<file path="src/rtl/mcs4_prog_rom_pkg.sv">
// ---------------------------------------------------------------------------
// mcs4_prog_rom_pkg
// Shared MCS-4 bus types for the program-memory responder and its subcycle
// tracker: the 4-bit bus character, the 12-bit program address, the page
// size and the nine-state bus subcycle enumeration with its step function.
// No ports (package).
// ---------------------------------------------------------------------------
package mcs4_prog_rom_pkg;

   typedef logic [3:0]  char_t;
   typedef logic [11:0] addr12_t;

   localparam int PAGE_BYTES = 256;

   typedef enum logic [3:0] {
      IDLE = 4'd0,
      A1   = 4'd1,
      A2   = 4'd2,
      A3   = 4'd3,
      M1   = 4'd4,
      M2   = 4'd5,
      X1   = 4'd6,
      X2   = 4'd7,
      X3   = 4'd8
   } subcycle_t;

   // Free-running successor of a subcycle when sync is not asserted.
   // X3 without sync drops to IDLE; IDLE waits for sync.
   function automatic subcycle_t subcycle_step(input subcycle_t cur);
      subcycle_t nxt;
      case (cur)
         A1:      nxt = A2;
         A2:      nxt = A3;
         A3:      nxt = M1;
         M1:      nxt = M2;
         M2:      nxt = X1;
         X1:      nxt = X2;
         X2:      nxt = X3;
         X3:      nxt = IDLE;
         IDLE:    nxt = IDLE;
         default: nxt = IDLE;
      endcase
      return nxt;
   endfunction

endpackage

</file>
<file path="src/rtl/mcs4_subcycle_tracker.sv">
// ---------------------------------------------------------------------------
// mcs4_subcycle_tracker
// Follows the i4004 instruction cycle (A1..X3) from the sync marker.
// Ports:
//   clk      in   system clock
//   rst      in   synchronous active-high reset (state -> IDLE)
//   clken_2  in   phase-2 enable; the state only moves on these edges
//   sync     in   cycle marker; forces A1 on the next clken_2 edge
//   subcycle out  current subcycle (registered)
// ---------------------------------------------------------------------------
module mcs4_subcycle_tracker
   import mcs4_prog_rom_pkg::*;
(
   input  logic      clk,
   input  logic      rst,
   input  logic      clken_2,
   input  logic      sync,
   output subcycle_t subcycle
);

   subcycle_t subcycle_r;
   subcycle_t subcycle_next_s;

   // Next-state selection: sync wins from any state, otherwise step.
   always_comb begin
      subcycle_next_s = subcycle_r;
      if (clken_2) begin
         if (sync) begin
            subcycle_next_s = A1;
         end else begin
            subcycle_next_s = subcycle_step(subcycle_r);
         end
      end else begin
         subcycle_next_s = subcycle_r;
      end
   end

   // Subcycle state register.
   always_ff @(posedge clk) begin
      if (rst) begin
         subcycle_r <= IDLE;
      end else begin
         subcycle_r <= subcycle_next_s;
      end
   end

   assign subcycle = subcycle_r;

endmodule

</file>
<file path="src/rtl/mcs4_prog_rom.sv">
// ---------------------------------------------------------------------------
// mcs4_prog_rom
// Host-loadable program memory that answers i4004 instruction fetches on
// the 4-bit multiplexed bus (fetch role of an i4001, no I/O port).
// Ports:
//   clk, rst            system clock, synchronous active-high reset
//   clken_1, clken_2    phase enables; only clken_2 edges do anything
//   sync, cm_rom        CPU cycle marker and ROM command line
//   dbus_in             CPU-driven bus nibble
//   dbus_out, dbus_oe   ROM bus drive, valid in M1 (OPR) and M2 (OPA)
//   prog_we/addr/wdata  host byte write port
//   fetch_strobe        one-clk pulse per serviced fetch
//   fetch_addr/data     address and byte of the last serviced fetch
//   fetch_count         serviced fetches since reset (wrapping)
// ---------------------------------------------------------------------------
module mcs4_prog_rom
   import mcs4_prog_rom_pkg::*;
#(
   parameter int NUM_PAGES = 1,
   parameter int PAGE_BASE = 0,
   parameter int CNT_W     = 16
) (
   input  logic                             clk,
   input  logic                             rst,
   input  logic                             clken_1,
   input  logic                             clken_2,
   input  logic                             sync,
   input  logic                             cm_rom,
   input  logic [3:0]                       dbus_in,
   output logic [3:0]                       dbus_out,
   output logic                             dbus_oe,
   input  logic                             prog_we,
   input  logic [8+$clog2(NUM_PAGES)-1:0]   prog_addr,
   input  logic [7:0]                       prog_wdata,
   output logic                             fetch_strobe,
   output logic [11:0]                      fetch_addr,
   output logic [7:0]                       fetch_data,
   output logic [CNT_W-1:0]                 fetch_count
);

   localparam int AW        = 8 + $clog2(NUM_PAGES);
   localparam int MEM_BYTES = NUM_PAGES * PAGE_BYTES;
   localparam logic [AW:0]      MEM_LIMIT = (AW+1)'(MEM_BYTES);
   localparam logic [5:0]       PAGE_LO   = 6'(PAGE_BASE);
   localparam logic [5:0]       PAGE_HI   = 6'(PAGE_BASE + NUM_PAGES);
   localparam char_t            PAGE_BASE_C = 4'(PAGE_BASE);
   localparam logic [CNT_W-1:0] CNT_ONE   = {{(CNT_W-1){1'b0}}, 1'b1};

   subcycle_t        subcycle_s;
   logic [7:0]       mem_r [MEM_BYTES];
   logic [7:0]       addr_lo_r;
   logic             sel_r;
   logic [3:0]       dbus_out_r;
   logic             dbus_oe_r;
   logic             fetch_strobe_r;
   addr12_t          fetch_addr_r;
   logic [7:0]       fetch_data_r;
   logic [CNT_W-1:0] fetch_count_r;

   logic [5:0]       page_ext_s;
   logic             hit_s;
   char_t            page_off_s;
   logic [AW-1:0]    rd_idx_s;
   logic [7:0]       rd_byte_s;
   logic             wr_ok_s;
   logic             enter_m1_s;
   logic             enter_m2_s;
   logic             unused_clken_1_s;

   // clken_1 is part of the shared bus interface but carries no function here.
   assign unused_clken_1_s = clken_1;

   mcs4_subcycle_tracker u_tracker (
      .clk      (clk),
      .rst      (rst),
      .clken_2  (clken_2),
      .sync     (sync),
      .subcycle (subcycle_s)
   );

   // Page decode and read address; dbus_in carries addr[11:8] during A3.
   always_comb begin
      page_ext_s = {2'b00, dbus_in};
      hit_s      = cm_rom && (page_ext_s >= PAGE_LO) && (page_ext_s < PAGE_HI);
      page_off_s = dbus_in - PAGE_BASE_C;
      rd_idx_s   = AW'({page_off_s, addr_lo_r});
      wr_ok_s    = ({1'b0, prog_addr} < MEM_LIMIT);
      enter_m1_s = (subcycle_s == A3) && !sync;
      enter_m2_s = (subcycle_s == M1) && !sync;
      if (hit_s) begin
         rd_byte_s = mem_r[rd_idx_s];
      end else begin
         rd_byte_s = 8'h00;
      end
   end

   // Host write port; the array is never cleared. The fetch read above sees
   // the pre-write contents on a colliding clk.
   always_ff @(posedge clk) begin
      if (prog_we && wr_ok_s) begin
         mem_r[prog_addr] <= prog_wdata;
      end
   end

   // Address capture, bus drive and fetch reporting.
   always_ff @(posedge clk) begin
      if (rst) begin
         addr_lo_r      <= 8'h00;
         sel_r          <= 1'b0;
         dbus_out_r     <= 4'h0;
         dbus_oe_r      <= 1'b0;
         fetch_strobe_r <= 1'b0;
         fetch_addr_r   <= 12'h000;
         fetch_data_r   <= 8'h00;
         fetch_count_r  <= {CNT_W{1'b0}};
      end else begin
         fetch_strobe_r <= 1'b0;
         if (clken_2) begin
            case (subcycle_s)
               A1:      addr_lo_r[3:0] <= dbus_in;
               A2:      addr_lo_r[7:4] <= dbus_in;
               default: ;
            endcase
            // The A3 edge is also the edge entering M1, so the byte is read,
            // reported and its OPR nibble driven all at once.
            if (enter_m1_s && hit_s) begin
               sel_r          <= 1'b1;
               dbus_out_r     <= rd_byte_s[7:4];
               dbus_oe_r      <= 1'b1;
               fetch_strobe_r <= 1'b1;
               fetch_addr_r   <= {dbus_in, addr_lo_r};
               fetch_data_r   <= rd_byte_s;
               fetch_count_r  <= fetch_count_r + CNT_ONE;
            end else if (enter_m2_s && sel_r) begin
               sel_r      <= 1'b0;
               dbus_out_r <= fetch_data_r[3:0];
               dbus_oe_r  <= 1'b1;
            end else begin
               sel_r      <= 1'b0;
               dbus_out_r <= 4'h0;
               dbus_oe_r  <= 1'b0;
            end
         end
      end
   end

   assign dbus_out     = dbus_out_r;
   assign dbus_oe      = dbus_oe_r;
   assign fetch_strobe = fetch_strobe_r;
   assign fetch_addr   = fetch_addr_r;
   assign fetch_data   = fetch_data_r;
   assign fetch_count  = fetch_count_r;

endmodule

</file>
<file path="config.mk">
export PLATFORM = asap7
export DESIGN_NAME = mcs4_prog_rom
export DESIGN_NICKNAME = d
export VERILOG_FILES = /design/src/rtl/mcs4_prog_rom_pkg.sv /design/src/rtl/mcs4_subcycle_tracker.sv /design/src/rtl/mcs4_prog_rom.sv
export SDC_FILE = /design/constraint.sdc
export NUM_CORES = 2
export LEC_CHECK = 0
export BUFFER_PORTS_ARGS = -buffer_cell BUFx2_ASAP7_75t_R
export CORE_MARGIN = 1.5
export CORE_UTILIZATION = 65
export CORNER = TC
export DETAILED_ROUTE_END_ITERATION = 16
export PLACE_DENSITY = 0.91
export SLEW_MARGIN = 10
export SYNTH_ARGS = -nofsm -noshare
export SYNTH_HDL_FRONTEND = slang
export SYNTH_SLANG_ARGS = --single-unit
</file>
<file path="constraint.sdc">
# times in ps, capacitances in fF
create_clock -name clk -period 910 [get_ports clk]
set_input_delay 45.5 -clock clk [delete_from_list [all_inputs] [get_ports clk]]
set_output_delay 45.5 -clock clk [all_outputs]
set_load 2 [all_outputs]
</file>
<file path="asap7_excerpts/config.mk">
# From asap7/config.mk (excerpt)
# A value set with ?= is a default, which the design's own settings replace.
export DONT_USE_CELLS          = *x1p*_ASAP7* *xp*_ASAP7*
export DONT_USE_CELLS          += SDF* ICG*
export IO_PLACER_H             ?= M4
export IO_PLACER_V             ?= M5
export PLACE_DENSITY ?= 0.60
export MIN_ROUTING_LAYER       ?= M2
export MIN_CLK_ROUTING_LAYER   ?= M4
export MAX_ROUTING_LAYER       ?= M7
</file>
<file path="asap7_excerpts/tech.lef">
# From asap7/lef/asap7_tech_1x_201209.lef (excerpt)
LAYER M1
  TYPE ROUTING ;
  DIRECTION VERTICAL ;
  PITCH 0.036 ;
  WIDTH 0.018 ;
END M1
LAYER M2
  TYPE ROUTING ;
  DIRECTION HORIZONTAL ;
  WIDTH 0.018 ;
  PITCH 0.045 0.036 ;
END M2
LAYER M3
  TYPE ROUTING ;
  DIRECTION VERTICAL ;
  PITCH 0.036 ;
  WIDTH 0.018 ;
END M3
LAYER M4
  TYPE ROUTING ;
  DIRECTION HORIZONTAL ;
  PITCH 0.048 ;
  WIDTH 0.024 ;
END M4
LAYER M5
  TYPE ROUTING ;
  DIRECTION VERTICAL ;
  PITCH 0.048 ;
  WIDTH 0.024 ;
END M5
LAYER M6
  TYPE ROUTING ;
  DIRECTION HORIZONTAL ;
  PITCH 0.064 ;
  WIDTH 0.032 ;
END M6
LAYER M7
  TYPE ROUTING ;
  DIRECTION VERTICAL ;
  PITCH 0.064 ;
  WIDTH 0.032 ;
  TYPE ROUTING ;
  DIRECTION VERTICAL ;
END M7
# From asap7/lef/asap7sc7p5t_28_R_1x_220121a.lef (excerpt)
SITE asap7sc7p5t
  CLASS CORE ;
  SIZE 0.054 BY 0.270 ;
END asap7sc7p5t
</file>
<file path="asap7_excerpts/setRC.tcl">
# From asap7/setRC.tcl (excerpt)
# Resistance in kohm and capacitance in fF, per um of wire. Final timing uses extracted values instead.
set_layer_rc -layer M2 -resistance 4.62311E-02 -capacitance 1.84542E-01
set_layer_rc -layer M3 -resistance 3.63251E-02 -capacitance 1.53955E-01
set_layer_rc -layer M4 -resistance 2.03083E-02 -capacitance 1.89434E-01
set_layer_rc -layer M5 -resistance 1.93005E-02 -capacitance 1.71593E-01
set_layer_rc -layer M6 -resistance 1.18619E-02 -capacitance 1.76146E-01
set_layer_rc -layer M7 -resistance 1.25311E-02 -capacitance 1.47030E-01
set_wire_rc -signal -resistance 3.23151E-02 -capacitance 1.73323E-01
set_wire_rc -clock -resistance 5.13971E-02 -capacitance 1.44549E-01
</file>
<file path="asap7_excerpts/cells.lib">
/* Excerpt of the cell library that the flow read, with its values unchanged. It holds, for a
   selection of cell families, the type with the most total area after synthesis. Some cells of the
   worst setup path after layout are included. Delay tables are given for some arcs of that path,
   cut to the rows and columns near its slews and loads. Where several tables fit an arc's edges,
   the slowest sets its delay; tables that set no delay on this path are left out. The other tables
   are samples, cut to their first index points. All files have the units and conditions of the
   first. Other cells, attributes and tables are omitted. */
/* asap7/lib/NLDM/asap7sc7p5t_AO_RVT_TT_nldm_211120.lib.gz */
library (asap7sc7p5t_AO_RVT_TT_nldm_211120) {
  delay_model : table_lookup;
  capacitive_load_unit (1,ff);
  leakage_power_unit : "1pW";
  time_unit : "1ps";
  voltage_unit : "1V";
  nom_temperature : 25;
  nom_voltage : 0.7;
  operating_conditions (PVT_0P7V_25C) {
    process : 1;
    temperature : 25;
    voltage : 0.7;
  }
  power_lut_template (power_template_7x7_x1) {
    variable_1 : input_transition_time;
    variable_2 : total_output_net_capacitance;
  }
  cell (AO21x1_ASAP7_75t_R) {
    area : 0.08748;
    leakage_power () {
      value : 121.333;
    }
    pin (Y) {
      direction : output;
      function : "(A1 * A2) + (B)";
      max_capacitance : 46.08;
      internal_power () {
        related_pin : "B";
        when : "(!A1 * !A2)";
        rise_power (power_template_7x7_x1) {
          index_1 ("5, 10");
          index_2 ("0.72, 1.44, 2.88");
          values ( \
            "0.101072, 0.105126, 0.108445", \
            "0.096912, 0.100737, 0.104178" \
          );
        }
      }
    }
    pin (A1) {
      direction : input;
      capacitance : 0.556025;
    }
    pin (A2) {
      direction : input;
      capacitance : 0.57002;
    }
    pin (B) {
      direction : input;
      capacitance : 0.570737;
    }
  }
}
/* asap7/lib/NLDM/asap7sc7p5t_INVBUF_RVT_TT_nldm_220122.lib.gz */
library (asap7sc7p5t_INVBUF_RVT_TT_nldm_211120) {
  lu_table_template (delay_template_7x7_x1) {
    variable_1 : input_net_transition;
    variable_2 : total_output_net_capacitance;
  }
  cell (BUFx3_ASAP7_75t_R) {
    area : 0.08748;
    pin (Y) {
      direction : output;
      function : "A";
      max_capacitance : 92.16;
      timing () {
        related_pin : "A";
        timing_sense : positive_unate;
        timing_type : combinational;
        cell_fall (delay_template_7x7_x1) {
          index_1 ("80, 160");
          index_2 ("46.08, 92.16");
          values ( \
            "88.0221, 137.98", \
            "100.929, 150.946" \
          );
        }
      }
    }
    pin (A) {
      direction : input;
      capacitance : 0.62959;
    }
  }
}
/* asap7/lib/NLDM/asap7sc7p5t_OA_RVT_TT_nldm_211120.lib.gz */
library (asap7sc7p5t_OA_RVT_TT_nldm_211120) {
  lu_table_template (delay_template_7x7_x1) {
    variable_1 : input_net_transition;
    variable_2 : total_output_net_capacitance;
  }
  cell (OA211x2_ASAP7_75t_R) {
    area : 0.11664;
    leakage_power () {
      value : 158.446;
    }
    pin (Y) {
      direction : output;
      function : "(A1 * B * C) + (A2 * B * C)";
      max_capacitance : 92.16;
    }
    pin (A1) {
      direction : input;
      capacitance : 0.488092;
    }
    pin (A2) {
      direction : input;
      capacitance : 0.516908;
    }
    pin (B) {
      direction : input;
      capacitance : 0.393812;
    }
    pin (C) {
      direction : input;
      capacitance : 0.404454;
    }
  }
  cell (OA31x2_ASAP7_75t_R) {
    area : 0.2187;
    pin (Y) {
      direction : output;
      function : "(A1 * B1) + (A2 * B1) + (A3 * B1)";
      max_capacitance : 92.16;
      timing () {
        related_pin : "B1";
        timing_sense : positive_unate;
        timing_type : combinational;
        when : "(A1 * !A2 * !A3)";
        cell_fall (delay_template_7x7_x1) {
          index_1 ("10, 20, 40");
          index_2 ("1.44, 2.88, 5.76");
          values ( \
            "28.1482, 32.2877, 38.7167", \
            "31.9345, 36.0596, 42.4927", \
            "39.3241, 43.4521, 49.8757" \
          );
        }
      }
    }
    pin (A1) {
      direction : input;
      capacitance : 0.881756;
    }
    pin (A2) {
      direction : input;
      capacitance : 0.886317;
    }
    pin (A3) {
      direction : input;
      capacitance : 1.06364;
    }
    pin (B1) {
      direction : input;
      capacitance : 0.5018;
    }
  }
}
/* asap7/lib/NLDM/asap7sc7p5t_SEQ_RVT_TT_nldm_220123.lib */
library (asap7sc7p5t_SEQ_RVT_TT_nldm_220123) {
  lu_table_template (delay_template_7x7) {
    variable_1 : input_net_transition;
    variable_2 : total_output_net_capacitance;
  }
  power_lut_template (passive_power_template_7x1) {
    variable_1 : input_transition_time;
  }
  cell (DFFHQNx1_ASAP7_75t_R) {
    area : 0.2916;
    leakage_power () {
      value : 229.737;
    }
    pin (QN) {
      direction : output;
      function : "IQN";
      max_capacitance : 46.08;
    }
    pin (CLK) {
      direction : input;
      capacitance : 0.474736;
      internal_power () {
        when : "(!D * !QN)";
        fall_power (passive_power_template_7x1) {
          index_1 ("5, 10");
          values ( \
            "0.573837, 0.570405" \
          );
        }
      }
    }
    pin (D) {
      direction : input;
      capacitance : 0.558822;
    }
    ff (IQN,IQNN) {
      clocked_on : "CLK";
      next_state : "!D";
    }
  }
  cell (DFFHQNx3_ASAP7_75t_R) {
    area : 0.32076;
    pin (QN) {
      direction : output;
      function : "IQN";
      max_capacitance : 92.16;
      timing () {
        related_pin : "CLK";
        timing_sense : non_unate;
        timing_type : rising_edge;
        cell_fall (delay_template_7x7) {
          index_1 ("5, 10, 20");
          index_2 ("11.52, 23.04, 46.08, 92.16");
          values ( \
            "90.3344, 107.964, 136.985, 189.177", \
            "92.085, 109.699, 138.738, 190.93", \
            "95.4134, 113.024, 142.064, 194.257" \
          );
        }
      }
    }
    pin (CLK) {
      direction : input;
      capacitance : 0.475262;
    }
    pin (D) {
      direction : input;
      capacitance : 0.55868;
    }
    ff (IQN,IQNN) {
      clocked_on : "CLK";
      next_state : "!D";
    }
  }
}
/* asap7/lib/NLDM/asap7sc7p5t_SIMPLE_RVT_TT_nldm_211120.lib.gz */
library (asap7sc7p5t_SIMPLE_RVT_TT_nldm_211120) {
  lu_table_template (delay_template_7x7_x1) {
    variable_1 : input_net_transition;
    variable_2 : total_output_net_capacitance;
  }
  cell (AND4x1_ASAP7_75t_R) {
    area : 0.10206;
    pin (Y) {
      direction : output;
      function : "(A * B * C * D)";
      max_capacitance : 46.08;
      timing () {
        related_pin : "D";
        timing_sense : positive_unate;
        timing_type : combinational;
        cell_fall (delay_template_7x7_x1) {
          index_1 ("10, 20, 40");
          index_2 ("1.44, 2.88");
          values ( \
            "20.509, 25.4792", \
            "24.1359, 29.1128", \
            "30.1761, 35.2053" \
          );
        }
      }
    }
    pin (A) {
      direction : input;
      capacitance : 0.59462;
    }
    pin (B) {
      direction : input;
      capacitance : 0.552521;
    }
    pin (C) {
      direction : input;
      capacitance : 0.549304;
    }
    pin (D) {
      direction : input;
      capacitance : 0.567779;
    }
  }
  cell (NOR2x1_ASAP7_75t_R) {
    area : 0.08748;
    leakage_power () {
      value : 82.0628;
    }
    pin (Y) {
      direction : output;
      function : "(!A * !B)";
      max_capacitance : 46.08;
    }
    pin (A) {
      direction : input;
      capacitance : 1.00136;
    }
    pin (B) {
      direction : input;
      capacitance : 1.01718;
    }
  }
  cell (OR3x1_ASAP7_75t_R) {
    area : 0.08748;
    pin (Y) {
      direction : output;
      function : "(A) + (B) + (C)";
      max_capacitance : 46.08;
      timing () {
        related_pin : "C";
        timing_sense : positive_unate;
        timing_type : combinational;
        cell_fall (delay_template_7x7_x1) {
          index_1 ("10, 20, 40");
          index_2 ("1.44, 2.88");
          values ( \
            "32.6708, 38.621", \
            "34.7543, 40.6799", \
            "38.4776, 44.4442" \
          );
        }
      }
    }
    pin (A) {
      direction : input;
      capacitance : 0.591509;
    }
    pin (B) {
      direction : input;
      capacitance : 0.553062;
    }
    pin (C) {
      direction : input;
      capacitance : 0.553348;
    }
  }
}
</file>
The excerpt's cells in the synthesized netlist
Instances and area
  DFFHQNx1: count 2107, total area 614.401 um^2
  AO21x1: count 2353, total area 205.840 um^2
  NOR2x1: count 2010, total area 175.835 um^2
  OA211x2: count 672, total area 78.382 um^2
  OR3x1: count 110, total area 9.623 um^2
  OA31x2: count 8, total area 1.750 um^2
  AND4x1: count 16, total area 1.633 um^2
  BUFx3: count 8, total area 0.700 um^2
  types not in the excerpt (29): count 3897, total area 331.272 um^2
  total: count 11181, total area 1419.436 um^2

Worst setup path after layout, arc by arc
Extracted parasitics: loads include the wires, and delays are computed at the effective capacitance, not at the whole load.
Launch
  path type: register -> register
  clock arrival at the launching flip-flop: 105.4 ps
Arcs
  DFFHQNx3: pins CLK to QN, transitions rise to fall, wire delay to the input 0.0 ps, input slew 16.2 ps, load 36.75 fF, cell delay 110.8 ps
  BUFx3: pins A to Y, transitions fall to fall, wire delay to the input 23.9 ps, input slew 148.8 ps, load 46.08 fF, cell delay 88.4 ps
  BUFx10: pins A to Y, transitions fall to fall, wire delay to the input 22.8 ps, input slew 140.4 ps, load 95.49 fF, cell delay 70.9 ps
  OA211x2: pins B to Y, transitions fall to fall, wire delay to the input 72.7 ps, input slew 236.9 ps, load 0.68 fF, cell delay 95.0 ps
  OA21x2: pins A2 to Y, transitions fall to fall, wire delay to the input 0.1 ps, input slew 20.2 ps, load 1.71 fF, cell delay 28.8 ps
  OR3x1: pins B to Y, transitions fall to fall, wire delay to the input 0.4 ps, input slew 14.5 ps, load 2.40 fF, cell delay 37.0 ps
  OA211x2: pins B to Y, transitions fall to fall, wire delay to the input 0.6 ps, input slew 25.7 ps, load 0.60 fF, cell delay 39.9 ps
  OR3x1: pins C to Y, transitions fall to fall, wire delay to the input 0.0 ps, input slew 15.8 ps, load 2.86 fF, cell delay 39.4 ps
  AND4x1: pins D to Y, transitions fall to fall, wire delay to the input 0.9 ps, input slew 27.4 ps, load 2.04 fF, cell delay 28.3 ps
  OA31x2: pins B1 to Y, transitions fall to fall, wire delay to the input 0.4 ps, input slew 17.9 ps, load 0.91 fF, cell delay 29.6 ps
End of the path
  arrival time: 795.3 ps
  data required time: 1011.8 ps
  slack: 216.4 ps

==> impl_metrics.sql <==
INSERT INTO impl_metrics (metric_group, metric, value, unit) VALUES
('status', 'status', 'finished, violations left', ''),
('status', 'failed_checks', 'max-slew violations', ''),
('floorplan', 'design.core.area', '2170', 'µm²'),
('sta', 'final.setup.tns', '0', 'ps'),
('setup_path', 'critPathArrivalTime', '795', 'ps'),
('synthesis', 'synth_sequential_area_ratio', '43.3', '%'),
('setup_path', 'cp_slowest_cell', 'DFFHQNx3_ASAP7_75t_R', ''),
('floorplan', 'die-area', '2470', 'µm²'),
('layout', 'ff_latch_area', '615', 'µm²'),
('synthesis', 'syn_nets', '11200', ''),
('placement', 'routability_congestion_estimate_from_global_placement', '0.620', ''),
('synthesis', 'yosysUniqueCellTypes', '37', ''),
('clocking', 'clk_path_buf_depth', '3', ''),
('layout', 'final_layout_size_suffix_gt1_share', '19.1', '%'),
('setup_path', 'worstSetupPathType', 'register to register', ''),
('clocking', 'cts_inserted_buffers', '104', ''),
('sta', 'finalSetupViolations', '0', ''),
('setup_path', 'critical-path-max-stage-delay', '111', 'ps'),
('floorplan', 'placementRows', '172', ''),
('setup_path', 'critical_path.cell_chain', 'BUFx3 > BUFx10 > OA211x2 > OA21x2 > OR3x1 > OA211x2 > OR3x1 > AND4x1 > OA31x2', ''),
('placement', 'dp_hpwl', '20100', 'µm'),
('layout', 'syn2layout_area_growth', '1.49', '%'),
('sta', 'max_slew_margin', '-11.8', '%'),
('placement', 'post-place-cells', '10700', ''),
('power', 'total_leakage_power', '1350', 'nW'),
('sta', 'final.min_clock_period', '694', 'ps'),
('synthesis', 'cell_taking_the_most_area_after_synthesis', 'DFFHQNx1_ASAP7_75t_R', ''),
('setup_path', 'crit_path_max_fo', '103', ''),
('synthesis', 'post_synth_instance_area', '1420', 'µm²'),
('sta', 'fin_crit_sh', '76.2', '%'),
('detailed_routing', 'm3WireLength', '16300', 'µm'),
('clocking', 'clk_root_buffer_cell', 'BUFx16f_ASAP7_75t_R', ''),
('layout', 'multi_input_area', '704', 'µm²'),
('sta', 'worstMarginPinSlew', '358', 'ps'),
('detailed_routing', 'm4RoutedLength', '6250', 'µm'),
('setup_path', 'cp-end-kind', 'register', ''),
('clocking', 'cts_num_sinks', '2107', ''),
('clocking', 'clk_pin_slew_worst_paths', '16', 'ps'),
('global_routing', 'grt_pass1_vias', '87300', ''),
('floorplan', 'vertical_extent_of_the_die', '49.7', 'µm'),
('detailed_routing', 'remaining_routing_drc_violations', '0', ''),
('detailed_routing', 'drt_pass1_iterations', '4', ''),
('detailed_routing', 'route.vias.total', '98300', ''),
('clocking', 'clk_latency', '110', 'ps'),
('synthesis', 'postSynthRegisterBits', '2107', ''),
('synthesis', 'async_reset_ff_share', '0', '%'),
('synthesis', 'synth.yosys.warnings', '1', ''),
('power', 'ir_drop', '2830', 'µV'),
('run', 'cap_viol_max_count', '0', ''),
('detailed_routing', 'final_antenna_net_count', '0', ''),
('synthesis', 'synth_ff_type', 'DFFHQNx1_ASAP7_75t_R', ''),
('synthesis', 'syn_area_per_cell', '0.127', 'µm²'),
('setup_path', 'required', '1012', 'ps'),
('global_routing', 'pin_count_of_the_biggest_net_entering_global_routing', '140', ''),
('hold_path', 'worstHoldPathType', 'primary input to register', ''),
('global_routing', 'grt_first_pass_wirelength', '49400', 'µm'),
('detailed_routing', 'routed_wire_length_per_instance', '3.05', 'µm'),
('layout', 'insertedDiodeCount', '0', ''),
('global_routing', 'globalRoute.totalOverflow', '0', ''),
('setup_path', 'register_to_register_path_setup_slack', '216', 'ps'),
('sta', 'finClkSkew', '12.8', 'ps'),
('floorplan', 'io-pin-count', '69', ''),
('power', 'powerDensity', '4570', 'nW/µm²'),
('layout', 'nNetsFinal', '10500', ''),
('global_routing', 'grt.total_usage', '15.6', '%'),
('placement', 'number_of_port_buffers', '67', ''),
('clocking', 'setup_buffers_after_cts', '0', ''),
('sta', 'timing.final.max_slew_violations', '39', ''),
('sta', 'timing.fmax', '1440', 'MHz'),
('detailed_routing', 'wl_m2', '9970', 'µm'),
('synthesis', 'synth.top_cell.area_share', '43.3', '%');
-- kinds of logic (layout without fill, tap and decap cells) --
kind of cell	count (synthesis)	after routing	share of synthesized area, %
flops	2107	2107	43.3
buf+inv	1619	991	7.13
xor+xnor	6	6	0.0678
compound gates	3618	3618	25.8
simple gates	3831	3831	23.8
-- cell usage after synthesis (4+ instances only) --
master	number
OA22x2_ASAP7_75t_R	4
AND2x2_ASAP7_75t_R	451
AO31x2_ASAP7_75t_R	7
OA21x2_ASAP7_75t_R	143
XNOR2x2_ASAP7_75t_R	5
BUFx2_ASAP7_75t_R	1031
NOR2x1_ASAP7_75t_R	2010
AO33x2_ASAP7_75t_R	38
AND4x1_ASAP7_75t_R	16
OAI22x1_ASAP7_75t_R	18
OA31x2_ASAP7_75t_R	8
AO21x1_ASAP7_75t_R	2353
AOI211x1_ASAP7_75t_R	117
OR5x1_ASAP7_75t_R	19
OR2x2_ASAP7_75t_R	212
AND3x1_ASAP7_75t_R	161
OR4x1_ASAP7_75t_R	77
NAND2x1_ASAP7_75t_R	772
DFFHQNx1_ASAP7_75t_R	2107
OA33x2_ASAP7_75t_R	40
OA221x2_ASAP7_75t_R	10
BUFx3_ASAP7_75t_R	8
INVx1_ASAP7_75t_R	579
AO32x1_ASAP7_75t_R	19
AO221x1_ASAP7_75t_R	46
OAI21x1_ASAP7_75t_R	77
OR3x1_ASAP7_75t_R	110
OA211x2_ASAP7_75t_R	672
AOI21x1_ASAP7_75t_R	57
-- final timing paths --
check	depth (start not counted)	end	startpoint
max	9	fetch_data[3]	addr_lo_r[1]
min	3	mem_r[44][7]	prog_wdata[7]
max reg2reg	9	fetch_data[3]	addr_lo_r[1]
min reg2reg	1	mem_r[51][2]	mem_r[51][2]
-- placed cells by master, fill, tap and decap left out, types with 7 or more instances in the layout --
cell	count
AO33x2_ASAP7_75t_R	38
AO31x2_ASAP7_75t_R	7
OAI21x1_ASAP7_75t_R	77
NAND2x1_ASAP7_75t_R	772
OA33x2_ASAP7_75t_R	40
AND2x2_ASAP7_75t_R	451
INVx3_ASAP7_75t_R	13
OR2x2_ASAP7_75t_R	212
NOR2x1_ASAP7_75t_R	2010
BUFx2_ASAP7_75t_R	117
AO32x1_ASAP7_75t_R	19
BUFx3_ASAP7_75t_R	65
AND4x1_ASAP7_75t_R	16
BUFx4f_ASAP7_75t_R	17
OA31x2_ASAP7_75t_R	8
OA211x2_ASAP7_75t_R	672
AO21x1_ASAP7_75t_R	2353
AO221x1_ASAP7_75t_R	46
AOI21x1_ASAP7_75t_R	57
OA221x2_ASAP7_75t_R	10
DFFHQNx1_ASAP7_75t_R	2102
BUFx6f_ASAP7_75t_R	40
BUFx10_ASAP7_75t_R	24
OR4x1_ASAP7_75t_R	77
OA21x2_ASAP7_75t_R	143
INVx1_ASAP7_75t_R	575
OR3x1_ASAP7_75t_R	110
BUFx24_ASAP7_75t_R	116
OAI22x1_ASAP7_75t_R	18
AOI211x1_ASAP7_75t_R	117
BUFx16f_ASAP7_75t_R	9
OR5x1_ASAP7_75t_R	19
AND3x1_ASAP7_75t_R	161
-- state kept, by name, indices dropped and copies added (netlist names), named ones only --
register            cells
fetch_addr             12
sel_r                   1
u_tracker.subcycle      4
fetch_data              8
dbus_oe                 1
dbus_out                4
fetch_strobe            1
addr_lo_r               8
fetch_count            16
mem_r                2048
-- metal layers --
metal / vias up / GRT usage (%) / share of wire, %
M1: 35900 / - / -
M2: 52500 / 35.1 / 30
M3: 9127 / 32.3 / 49
M4: 743 / 5.30 / 19
M5: 28 / 3.05 / 3.0
M6: 0 / 0 / 0.12
M7: - / 0 / 0
-- repair_timing --
item | in CTS | in global routing
gates resized for setup | 0 | 0
hold endpoints to repair | 411 | 0
hold buffers | 41 | 0
-- where the power goes --
part	leakage [nW]	total [W]	internal (W)	switching [W]
registers	458	0.00327	0.00310	0.000173
clock network	95.5	0.00240	0.00142	0.000975
logic	801	0.000911	0.000482	0.000428
-- layout make-up --
type,count,share of cell area [%]
multi-input combinational,7455,48.9
sequential,2107,42.7
clock buffer,168,4.01
inverter,580,1.78
timing repair buffer,220,1.58
tap,431,0.872
clock inverter,23,0.247
-- per-stage QoR --
| stage | total power, W | worst slack, ps | util (%) | hold WS (ps) | area (µm²) |
|---|---|---|---|---|---|
| 4_1_cts | 0.00655 | 272 | 66.3 | 2.13 | 1440 |
| 3_5_place_dp | 0.00425 | 274 | 63.4 | 53.6 | 1370 |
| 2_1_floorplan | 0.00414 | 522 | - | 42.7 | 1420 |
| 5_1_grt | 0.00667 | 233 | 66.4 | 12.2 | 1440 |
| 6_report | 0.00658 | 216 | 66.4 | 15.8 | 1440 |
| 3_3_place_gp | 0.00423 | 281 | 63.4 | 52.8 | 1370 |
-- worst max-delay path, delay by kind of cell (launching register included) --
kind	cells	cell delay, ps
compound gates	4	193
simple gates	3	105
buf+inv	2	159
flops	1	111
Note: power is estimated with default switching activity, not from simulation.
